[config.mk]
export PLATFORM = ihp-sg13g2
export DESIGN_NAME = fetch_unit
export DESIGN_NICKNAME = d
export VERILOG_FILES = /design/src/rtl/fetch_pkg.sv /design/src/rtl/fetch_perf_ctr.sv /design/src/rtl/fetch_unit_chk.sv /design/src/rtl/fetch_unit.sv
export SDC_FILE = /design/constraint.sdc
export NUM_CORES = 1
export LEC_CHECK = 0
export ABC_CLOCK_PERIOD_IN_PS = 2100
export BUFFER_PORTS_ARGS = -buffer_cell sg13g2_buf_2
export CAP_MARGIN = 40
export CORE_UTILIZATION = 53
export DETAILED_ROUTE_END_ITERATION = 16
export PLACE_DENSITY = 0.8
export SETUP_SLACK_MARGIN = 0.1
export SLEW_MARGIN = 20
export SYNTH_ARGS = -nofsm -noshare
export SYNTH_HDL_FRONTEND = slang
export SYNTH_SLANG_ARGS = --single-unit
export TNS_END_PERCENT = 50
[constraint.sdc]
create_clock -name clk_i -period 2.1 [get_ports clk_i]
set_input_delay 0.21 -clock clk_i [delete_from_list [all_inputs] [get_ports clk_i]]
set_output_delay 0.21 -clock clk_i [all_outputs]
set_load 0.02 [all_outputs]
[src/rtl/fetch_pkg.sv]
// fetch_pkg: types and constants shared by the instruction-fetch stage and
// the fetch/decode pipeline registers.
//   fetch_state_e : fetch sequencer state (ISSUE -> WAIT -> HAVE)
//   FETCH_IWIDTH  : default instruction width
//   FETCH_PWIDTH  : default PC / word-address width
//   FETCH_NOP     : instruction presented when nothing is live (all zeros)
package fetch_pkg;

  localparam int unsigned FETCH_IWIDTH = 32'd24;
  localparam int unsigned FETCH_PWIDTH = 32'd16;

  localparam logic [FETCH_IWIDTH-1:0] FETCH_NOP = {FETCH_IWIDTH{1'b0}};

  typedef enum logic [1:0] {
    ISSUE = 2'd0,
    WAIT  = 2'd1,
    HAVE  = 2'd2
  } fetch_state_e;

endpackage

[src/rtl/fetch_perf_ctr.sv]
// fetch_perf_ctr: 32-bit event counter with enable that sticks at all-ones.
//   clk_i   : clock, rising edge
//   rst_ni  : synchronous active-low reset, clears the count
//   en_i    : count one event this cycle
//   count_o : registered event count
module fetch_perf_ctr (
  input  logic        clk_i,
  input  logic        rst_ni,
  input  logic        en_i,
  output logic [31:0] count_o
);

  logic [31:0] count_r;

  // Saturating count register.
  always_ff @(posedge clk_i) begin
    if (!rst_ni) begin
      count_r <= 32'd0;
    end else if (en_i && (count_r != 32'hFFFF_FFFF)) begin
      count_r <= count_r + 32'd1;
    end else begin
      count_r <= count_r;
    end
  end

  assign count_o = count_r;

endmodule

[src/rtl/fetch_unit_chk.sv]
// fetch_unit_chk: simulation-only protocol checker for fetch_unit.
// A memory response is only legal while the fetch unit is waiting for one.
//   clk_i, rst_ni  : clock and synchronous active-low reset
//   imem_rvalid_i  : memory response valid
//   state_i        : current fetch state
module fetch_unit_chk
  import fetch_pkg::*;
(
  input logic         clk_i,
  input logic         rst_ni,
  input logic         imem_rvalid_i,
  input fetch_state_e state_i
);

  // A response arriving in ISSUE or HAVE is ignored by the datapath but flagged here.
  rvalid_only_in_wait_a : assert property (
    @(posedge clk_i) disable iff (!rst_ni) imem_rvalid_i |-> (state_i == WAIT)
  );

endmodule

[src/rtl/fetch_unit.sv]
// fetch_unit: instruction-fetch stage feeding the fetch/decode pipeline register.
// Owns the PC, keeps at most one request outstanding to instruction memory,
// buffers the returned word and presents it until the pipeline accepts it.
// Branch/jump redirects reload the PC and any in-flight response is discarded.
//
// Ports:
//   clk_i          : clock, rising edge
//   rst_ni         : synchronous active-low reset
//   stall_i        : downstream cannot accept, hold the current instruction
//   redirect_i     : branch/jump taken, load redirect_pc_i (beats stall_i)
//   redirect_pc_i  : redirect target
//   imem_req_o     : one-cycle request pulse to instruction memory
//   imem_addr_o    : request address (meaningful only with imem_req_o)
//   imem_rvalid_i  : memory response valid
//   imem_rdata_i   : memory response data
//   instr_o        : fetched instruction, NOP when valid_o=0
//   next_pc_o      : PC of instr_o plus PC_STEP, 0 when valid_o=0
//   valid_o        : instr_o/next_pc_o hold a live instruction
//   perf_fetched_o : (FETCH_PERF_EN only) instructions handed downstream
//   perf_stall_o   : (FETCH_PERF_EN only) cycles a live instruction was stalled
//
// Build option: define FETCH_PERF_EN to add the two performance counters.
module fetch_unit
  import fetch_pkg::*;
#(
  parameter int unsigned IWIDTH   = FETCH_IWIDTH,
  parameter int unsigned PWIDTH   = FETCH_PWIDTH,
  parameter int unsigned RESET_PC = 32'd0,
  parameter int unsigned PC_STEP  = 32'd1
) (
  input  logic              clk_i,
  input  logic              rst_ni,
  input  logic              stall_i,
  input  logic              redirect_i,
  input  logic [PWIDTH-1:0] redirect_pc_i,
  output logic              imem_req_o,
  output logic [PWIDTH-1:0] imem_addr_o,
  input  logic              imem_rvalid_i,
  input  logic [IWIDTH-1:0] imem_rdata_i,
  output logic [IWIDTH-1:0] instr_o,
  output logic [PWIDTH-1:0] next_pc_o,
  output logic              valid_o
`ifdef FETCH_PERF_EN
  ,
  output logic [31:0]       perf_fetched_o,
  output logic [31:0]       perf_stall_o
`endif
);

  localparam logic [PWIDTH-1:0] RESET_PC_W = PWIDTH'(RESET_PC);
  localparam logic [PWIDTH-1:0] PC_STEP_W  = PWIDTH'(PC_STEP);
  localparam logic [IWIDTH-1:0] NOP_W      = IWIDTH'(FETCH_NOP);
  localparam logic [PWIDTH-1:0] PC_ZERO    = {PWIDTH{1'b0}};

  fetch_state_e      state_r, state_s;
  logic [PWIDTH-1:0] pc_r, pc_s;
  logic              drop_r, drop_s;
  logic [IWIDTH-1:0] buf_r, buf_s;

  logic              req_r;
  logic [PWIDTH-1:0] addr_r;
  logic              valid_r;
  logic [IWIDTH-1:0] instr_r;
  logic [PWIDTH-1:0] npc_r;

  // Next-state decode for the fetch sequencer, PC, drop flag and buffer.
  always_comb begin
    state_s = state_r;
    drop_s  = drop_r;
    buf_s   = buf_r;
    // A redirect reloads the PC in every state; the PC is otherwise only
    // advanced when a live instruction leaves HAVE.
    if (redirect_i) begin
      pc_s = redirect_pc_i;
    end else begin
      pc_s = pc_r;
    end

    case (state_r)
      ISSUE: begin
        // The request at the old PC is already out; remember to discard it.
        state_s = WAIT;
        if (redirect_i) begin
          drop_s = 1'b1;
        end else begin
          drop_s = drop_r;
        end
      end

      WAIT: begin
        if (imem_rvalid_i) begin
          if (drop_r || redirect_i) begin
            // Stale response: throw it away and refetch from the new PC.
            drop_s  = 1'b0;
            state_s = ISSUE;
          end else begin
            buf_s   = imem_rdata_i;
            state_s = HAVE;
          end
        end else if (redirect_i) begin
          drop_s = 1'b1;
        end else begin
          drop_s = drop_r;
        end
      end

      HAVE: begin
        if (redirect_i) begin
          // The displayed instruction is squashed and does not advance the PC.
          buf_s   = NOP_W;
          state_s = ISSUE;
        end else if (!stall_i) begin
          pc_s    = pc_r + PC_STEP_W;
          state_s = ISSUE;
        end else begin
          state_s = HAVE;
        end
      end

      default: begin
        state_s = ISSUE;
        drop_s  = 1'b0;
        buf_s   = NOP_W;
      end
    endcase
  end

  // Sequencer state registers.
  always_ff @(posedge clk_i) begin
    if (!rst_ni) begin
      state_r <= ISSUE;
      pc_r    <= RESET_PC_W;
      drop_r  <= 1'b0;
      buf_r   <= NOP_W;
    end else begin
      state_r <= state_s;
      pc_r    <= pc_s;
      drop_r  <= drop_s;
      buf_r   <= buf_s;
    end
  end

  // Output registers, loaded from the next-state values so they always match
  // a decode of the state register without a combinational output path.
  always_ff @(posedge clk_i) begin
    if (!rst_ni) begin
      req_r   <= 1'b1;
      addr_r  <= RESET_PC_W;
      valid_r <= 1'b0;
      instr_r <= NOP_W;
      npc_r   <= PC_ZERO;
    end else begin
      req_r  <= (state_s == ISSUE);
      addr_r <= pc_s;
      if (state_s == HAVE) begin
        valid_r <= 1'b1;
        instr_r <= buf_s;
        npc_r   <= pc_s + PC_STEP_W;
      end else begin
        valid_r <= 1'b0;
        instr_r <= NOP_W;
        npc_r   <= PC_ZERO;
      end
    end
  end

  // The request register comes out of reset already set for the first ISSUE,
  // so it is masked while reset is still held.
  assign imem_req_o  = req_r & rst_ni;
  assign imem_addr_o = addr_r;
  assign valid_o     = valid_r;
  assign instr_o     = instr_r;
  assign next_pc_o   = npc_r;

`ifdef FETCH_PERF_EN
  logic fetched_en_s;
  logic stall_en_s;

  assign fetched_en_s = (state_r == HAVE) && !stall_i && !redirect_i;
  assign stall_en_s   = (state_r == HAVE) && stall_i;

  fetch_perf_ctr u_fetched_ctr (
    .clk_i   (clk_i),
    .rst_ni  (rst_ni),
    .en_i    (fetched_en_s),
    .count_o (perf_fetched_o)
  );

  fetch_perf_ctr u_stall_ctr (
    .clk_i   (clk_i),
    .rst_ni  (rst_ni),
    .en_i    (stall_en_s),
    .count_o (perf_stall_o)
  );
`endif

  fetch_unit_chk u_chk (
    .clk_i         (clk_i),
    .rst_ni        (rst_ni),
    .imem_rvalid_i (imem_rvalid_i),
    .state_i       (state_r)
  );

endmodule
==> results of run 1 <==
## critical path, stage by stage (launching register included)
cell	delay (ns)
dfrbpq_1	0.27
nand2b_2	0.15
nor4_1	0.21
mux2_1	0.22
nor4_2	0.19
buf_1	0.16
nand3_1	0.18
nor4_2	0.19
mux2_1	0.18
## registers in the layout, indices dropped and copies added, names as in the netlist
name         count
instr_o         24
state_r          2
req_r            1
imem_addr_o     16
drop_r           1
next_pc_o       16
buf_r           24
## stage by stage
stage	total power, µW	cells	cell area [µm²]
6_report	3490	631	9240
4_1_cts	3510	625	9180
2_1_floorplan	2390	480	7710
3_3_place_gp	2480	596	8730
5_1_grt	3620	631	9240
3_5_place_dp	2490	596	8730
## cell usage in the layout (no fill, tap or decap), drive strengths merged, types with 4 or more instances in the layout
| cell | netlist | final |
|---|---|---|
| o21ai | 12 | 12 |
| nand3 | 13 | 13 |
| nor2b | 5 | 5 |
| nand2b | 8 | 8 |
| and4 | 4 | 4 |
| nor3 | 9 | 9 |
| nand4 | 4 | 4 |
| and3 | 5 | 5 |
| a221oi | 4 | 4 |
| nor4 | 9 | 9 |
| a21oi | 12 | 12 |
| nand2 | 31 | 31 |
| a22oi | 26 | 26 |
| dfrbpq | 84 | 84 |
| tiehi | 1 | 84 |
| buf | 21 | 160 |
| or2 | 5 | 5 |
| xnor2 | 9 | 9 |
| nor2 | 57 | 57 |
| xor2 | 5 | 5 |
| inv | 10 | 22 |
| mux2 | 7 | 7 |
| and2 | 47 | 47 |
## per-layer routing
metal | vias up | global-route usage | share of wire
Metal2 | 1534 | 0.236 | 0.54
Metal4 | 3 | 0 | 0.032
Metal1 | 1800 | - | -
Metal5 | - | 0 | 0.00054
Metal3 | 82 | 0.138 | 0.43
## what timing repair did
item / 4_1_cts / 5_1_grt
setup buffers: 0 / 6
setup endpoints to repair: 0 / 6
resized for setup: 0 / 2
## cell families after synthesis
group,synth area share
compound gates,0.0821
xor+xnor,0.0286
buf+inv,0.0306
flops,0.579
mux,0.0179
other cells,0.00102
simple gates,0.261
## power breakdown
group | internal (µW) | switching, µW
logic | 92.1 | 144
registers | 2210 | 25.6
clock network | 591 | 429
total | 2900 | 598
## cell type report
class	count	area, µm²	share of cell area
clock buffer	17	392	0.0424
clock inverter	12	65.3	0.00707
inverter	10	54.4	0.00589
multi-input combinational	281	2790	0.301
sequential	84	4120	0.445
tie	84	610	0.0659
timing repair buffer	143	1220	0.132
## worst max-delay path by stage
stage / startpoint / endpoint / cells after the start
finish: state_r[1] / next_pc_o[15] / 8
global route: state_r[1] / next_pc_o[13] / 9
CTS: state_r[1] / next_pc_o[14] / 9
detailed placement: stall_i / next_pc_o[13] / 10
global placement: stall_i / next_pc_o[14] / 10
floorplan: state_r[1] / next_pc_o[14] / 9
==> impl_results.md, run 1 <==
* Area growth syn-to-layout at 30.0%
* Setup slack, reg-to-reg at 0.22 ns
* Chip Height at 151 µm
* Post-synth top area cell: dfrbpq_1
* Die X at 151 µm
* Largest cells by area after synthesis: dfrbpq_1 58%, and2_1 6.0%, nor2_1 5.7%, a22oi_1 4.0%, nand2_1 3.0%
* Top-count cell post-synth: dfrbpq_1
* Final worst setup slack at 0.216 ns
* Metal4 Routed Length at 482 µm
* Worst VDD drop at 5.16 mV
* DRT iter0 DRCs at 281
* Post-layout util at 0.708
* Clk Latency, worst-skew pair at 0.34 ns
* Worst Hold Class: input pin to register
* Pre-CTS setup slack at 0.169 ns
* Clock slew at reported path FFs at 0.04 ns
* Failing checks: max-fanout violations
* Max-fanout violation count at 1
* CP Max Fanout at 8
* Crit. End Element: register
* Reg2reg end: next_pc_o[15]
* Cts bufs inserted at 17
* Initial Util at 0.544
* CTS Hold Bufs at 0
* Final #Nets at 666
* Drt via density at 5.42
* Initial antenna violation count at 0
* Pleak at 0.283 µW
* Startpoint Class: register
* Metal2 wire length at 7960 µm
* Routed via count at 3419
* RSZ-0062 raised after global routing: false
* CTS tree: done
* Input/output buffers at 102
* Remaining Overflow, GRT at 0
* Seq/Total Area, Yosys at 0.579
* Primary FF master, synth: dfrbpq_1
* Drt pass-1 iters at 4
* Synth top area share at 0.579
* Total Routing Usage GR at 0.0907
* Max-cap violations at 0
* Final TNS setup at 0 ns
* N_taps at 0
* Final setup violation count at 0
* CTS root buf: buf_4
* H-tree Lvls at 4
* Cell Area, Synth at 7110 µm²
* Distinct cells, synth at 36
* Most instantiated cells after synthesis: 84 x dfrbpq_1, 56 x nor2_1, 47 x and2_1
* Antenna Violating Nets Remaining at 0
* Register bit total from synthesis at 84
* Post-DP HPWL at 11800 µm
* CORE AREA at 13100 µm²
* Overall die area at 22700 µm²
* DRC viols at 0
* GP Congestion at 0.513
* Largest net degree at the start of global routing at 17
* Worst Setup Path Type: register to register
* CP arrival at 2.10 ns
* Worst r2r path cells at 8
* Fraction of layout cells with a size suffix above 1 at 0.211
* Global-route wire length before repair at 22900 µm
* Tightest Pin Transition at 0.319 ns
* RR Startpoint: state_r[1]
* Site Rows at 30
* FILL cells at 648
* Mapped Cells at 397
* Fin crit share at 0.897
* Status: finished with violations
* Clock buffer depth at 2
* Hold worst-path end: imem_addr_o[2]
* Fmax at 531 MHz
* Slew HR at 0.873
* Pwr dens at 378 nW/µm²
* Clk_skew at 0.00461 ns
* Hold slack at 0.0770 ns
* IO Pins at 103
* Synth Warn # at 1
* Clock sinks at 84
* Final WL at 14900 µm
* Final hold violation count at 0
* # diodes at 0
* Number of global-route vias before repair at 3524
* Metal3 wire len at 6420 µm
* Hold Path Depth at 2
* Syn Area/Cell at 17.9 µm²
* Max Slew Vio Count at 0
* Final critical-path required period at 1.88 ns
* CP required at 2.32 ns
* Wire per inst at 23.6 µm
* Hold path startpoint: rst_ni
Note: power is estimated with default switching activity, not from simulation.
==> run 2: changes to the inputs <==
--- a/config.mk
+++ b/config.mk
@@ -10,6 +10,7 @@
 export CAP_MARGIN = 40
 export CORE_UTILIZATION = 53
 export DETAILED_ROUTE_END_ITERATION = 16
+export MAX_ROUTING_LAYER = Metal4
 export PLACE_DENSITY = 0.8
 export SETUP_SLACK_MARGIN = 0.1
 export SLEW_MARGIN = 20
==> run 2 against run 1 <==
The flow still finishes with violations (max-fanout violations). Critical path depth stayed put. Setup slack got worse by 0.0033 ns. Die area unchanged.
==> impl_results.md, run 2 (synthesis gave the netlist of run 1 again) <==
* Post-route design area at 9240 µm² (about the same)
* Die X at 151 µm (unchanged)
* CP Max Fanout at 8 (unchanged)
* Dpl cells at 596 (unchanged)
* # diodes at 0 (unchanged)
* Tightest Pin Transition at 0.327 ns (was 0.319 ns)
* Final critical-path required period at 1.89 ns (was 1.88 ns)
* IO Pins at 103 (unchanged)
* Worst Setup Path Type: register to register (unchanged)
* Fmax at 530 MHz (was 531 MHz)
* Crit-path leading delay family: simple AND/OR/NAND/NOR gates (unchanged)
* Slew HR at 0.870 (was 0.873)
* Clock slew at reported path FFs at 0.04 ns (about the same)
* Drt via density at 5.39 (was 5.42)
* DRT iter0 DRCs at 259 (was 281)
* Overall die area at 22700 µm² (unchanged)
* Metal2 wire length at 7970 µm (was 7960 µm)
* Metal3 wire len at 6360 µm (was 6420 µm)
* Status: finished with violations (unchanged)
* Final #Nets at 665 (was 666)
* Most frequent cells in the layout: 102 x buf_2, 84 x dfrbpq_1, 84 x tiehi, 56 x nor2_1, 47 x and2_1 (unchanged)
* Routed via count at 3397 (was 3419)
* Post-DP HPWL at 11800 µm (unchanged)
* RSZ-0062 raised after global routing: false (unchanged)
* Slowest-stage cell, CP: nand4_1 (was dfrbpq_1)
* CORE AREA at 13100 µm² (unchanged)
* Antenna Violating Nets Remaining at 0 (unchanged)
* DRC viols at 0 (unchanged)
* Final hold violation count at 0 (unchanged)
* Initial Util at 0.544 (unchanged)
* Worst Hold Class: input pin to register (unchanged)
* Drt pass-1 iters at 4 (unchanged)
* Remaining Overflow, GRT at 0 (unchanged)
* Global-route wire length before repair at 23000 µm (was 22900 µm)
* CTS Hold Bufs at 0 (unchanged)
* CP arrival at 2.10 ns (about the same)
* Chip Height at 151 µm (unchanged)
* Clk_skew at 0.00667 ns (was 0.00461 ns)
* Clk Latency, worst-skew pair at 0.34 ns (about the same)
* Failing checks: max-fanout violations (unchanged)
* Final WL at 14800 µm (was 14900 µm)
* Placed Area at 8730 µm² (unchanged)
* Worst VDD drop at 5.28 mV (was 5.16 mV)
* Initial antenna violation count at 0 (unchanged)
* Final worst setup slack at 0.213 ns (was 0.216 ns)
* Fraction of layout cells with a size suffix above 1 at 0.211 (about the same)
* Cts bufs inserted at 17 (unchanged)
* Worst path max stage delay at 0.34 ns (was 0.27 ns)
* Startpoint Class: register (unchanged)
* Pleak at 0.282 µW (was 0.283 µW)
* Largest net degree at the start of global routing at 17 (unchanged)
* H-tree Lvls at 4 (unchanged)
* Final TNS setup at 0 ns (unchanged)
* Area growth syn-to-layout at 29.9% (was 30.0%)
* Clock sinks at 84 (unchanged)
* Fin crit share at 0.899 (was 0.897)
* Most common cell after layout, fill and taps aside: buf_2 (unchanged)
* Pre-CTS setup slack at 0.169 ns (unchanged)
* Metal4 Routed Length at 451 µm (was 482 µm)
* Hold slack at 0.0764 ns (was 0.0770 ns)
* CTS tree: done (unchanged)
* FILL cells at 651 (was 648)
* Max-fanout violation count at 1 (unchanged)
* Final cell count without fillers at 630 (was 631)
* GP Congestion at 0.638 (was 0.513)
* Final setup violation count at 0 (unchanged)
* Max Slew Vio Count at 0 (unchanged)
* Number of global-route vias before repair at 3528 (was 3524)
* Clock buffer depth at 2 (unchanged)
* Wire per inst at 23.5 µm (was 23.6 µm)
* Max-cap violations at 0 (unchanged)
* Input/output buffers at 102 (unchanged)
* Total Routing Usage GR at 0.126 (was 0.0907)
* Pwr dens at 378 nW/µm² (about the same)
* N_taps at 0 (unchanged)
* CTS root buf: buf_4 (unchanged)
* Crit. End Element: register (unchanged)
* Critical-path cell list: nand4_1, or4_2, mux2_1, nand2_1, nand4_1, buf_1, nor3_1, mux2_1 (was nand2b_2, nor4_1, mux2_1, nor4_2, buf_1, nand3_1, nor4_2, mux2_1)
* Site Rows at 30 (unchanged)
* CP required at 2.32 ns (about the same)
* Buf+Inv Stages, Crit Path at 1 (unchanged)
run 2: stage by stage:
step / total power [µW] / utilization
floorplan: 2390 / -
global route: 3620 / 0.707
global placement: 2480 / 0.668
finish: 3490 / 0.707
CTS: 3510 / 0.703
detailed placement: 2490 / 0.668
run 2: path summary, 6_finish.rpt:
kind / slack [ns] / end / start / cells past startpoint
hold / removal: 0.08 / imem_addr_o[1] / rst_ni / 2
hold reg to reg: 0.31 / buf_r[0] / buf_r[0] / 2
setup / recovery: 0.21 / next_pc_o[13] / imem_addr_o[2] / 8
setup reg to reg: 0.21 / next_pc_o[13] / imem_addr_o[2] / 8
run 2: final cells by class:
type | instances | area [µm²] | share of cell area
clock buffer | 17 | 392 | 0.0424
clock inverter | 12 | 65.3 | 0.00707
inverter | 10 | 54.4 | 0.00589
multi-input combinational | 281 | 2790 | 0.302
sequential | 84 | 4120 | 0.445
tie | 84 | 610 | 0.0660
timing repair buffer | 142 | 1220 | 0.132
run 2: per-layer routing:
| metal | global-route usage | part of all wire | vias up |
|---|---|---|---|
| Metal5 | - | 0 | - |
| Metal4 | 0 | 0.031 | 0 |
| Metal3 | 0.138 | 0.43 | 81 |
| Metal2 | 0.236 | 0.54 | 1516 |
| Metal1 | - | - | 1800 |
run 2: where the power goes:
group	switching, µW	internal [µW]	total (µW)
logic	143	91.9	235
registers	25.7	2210	2240
clock network	428	591	1020
total	597	2900	3490
run 2: worst register-to-register path: stages, from the launching register on:
cell	delay (ns)
dfrbpq_1	0.27
nand4_1	0.34
or4_2	0.29
mux2_1	0.14
nand2_1	0.07
nand4_1	0.14
buf_1	0.18
nor3_1	0.15
mux2_1	0.18
run 2: repair_timing:
item | 4_1_cts | 5_1_grt
setup buffers | 0 | 5
endpoints found under the setup margin | 0 | 6
gates resized for setup | 0 | 2
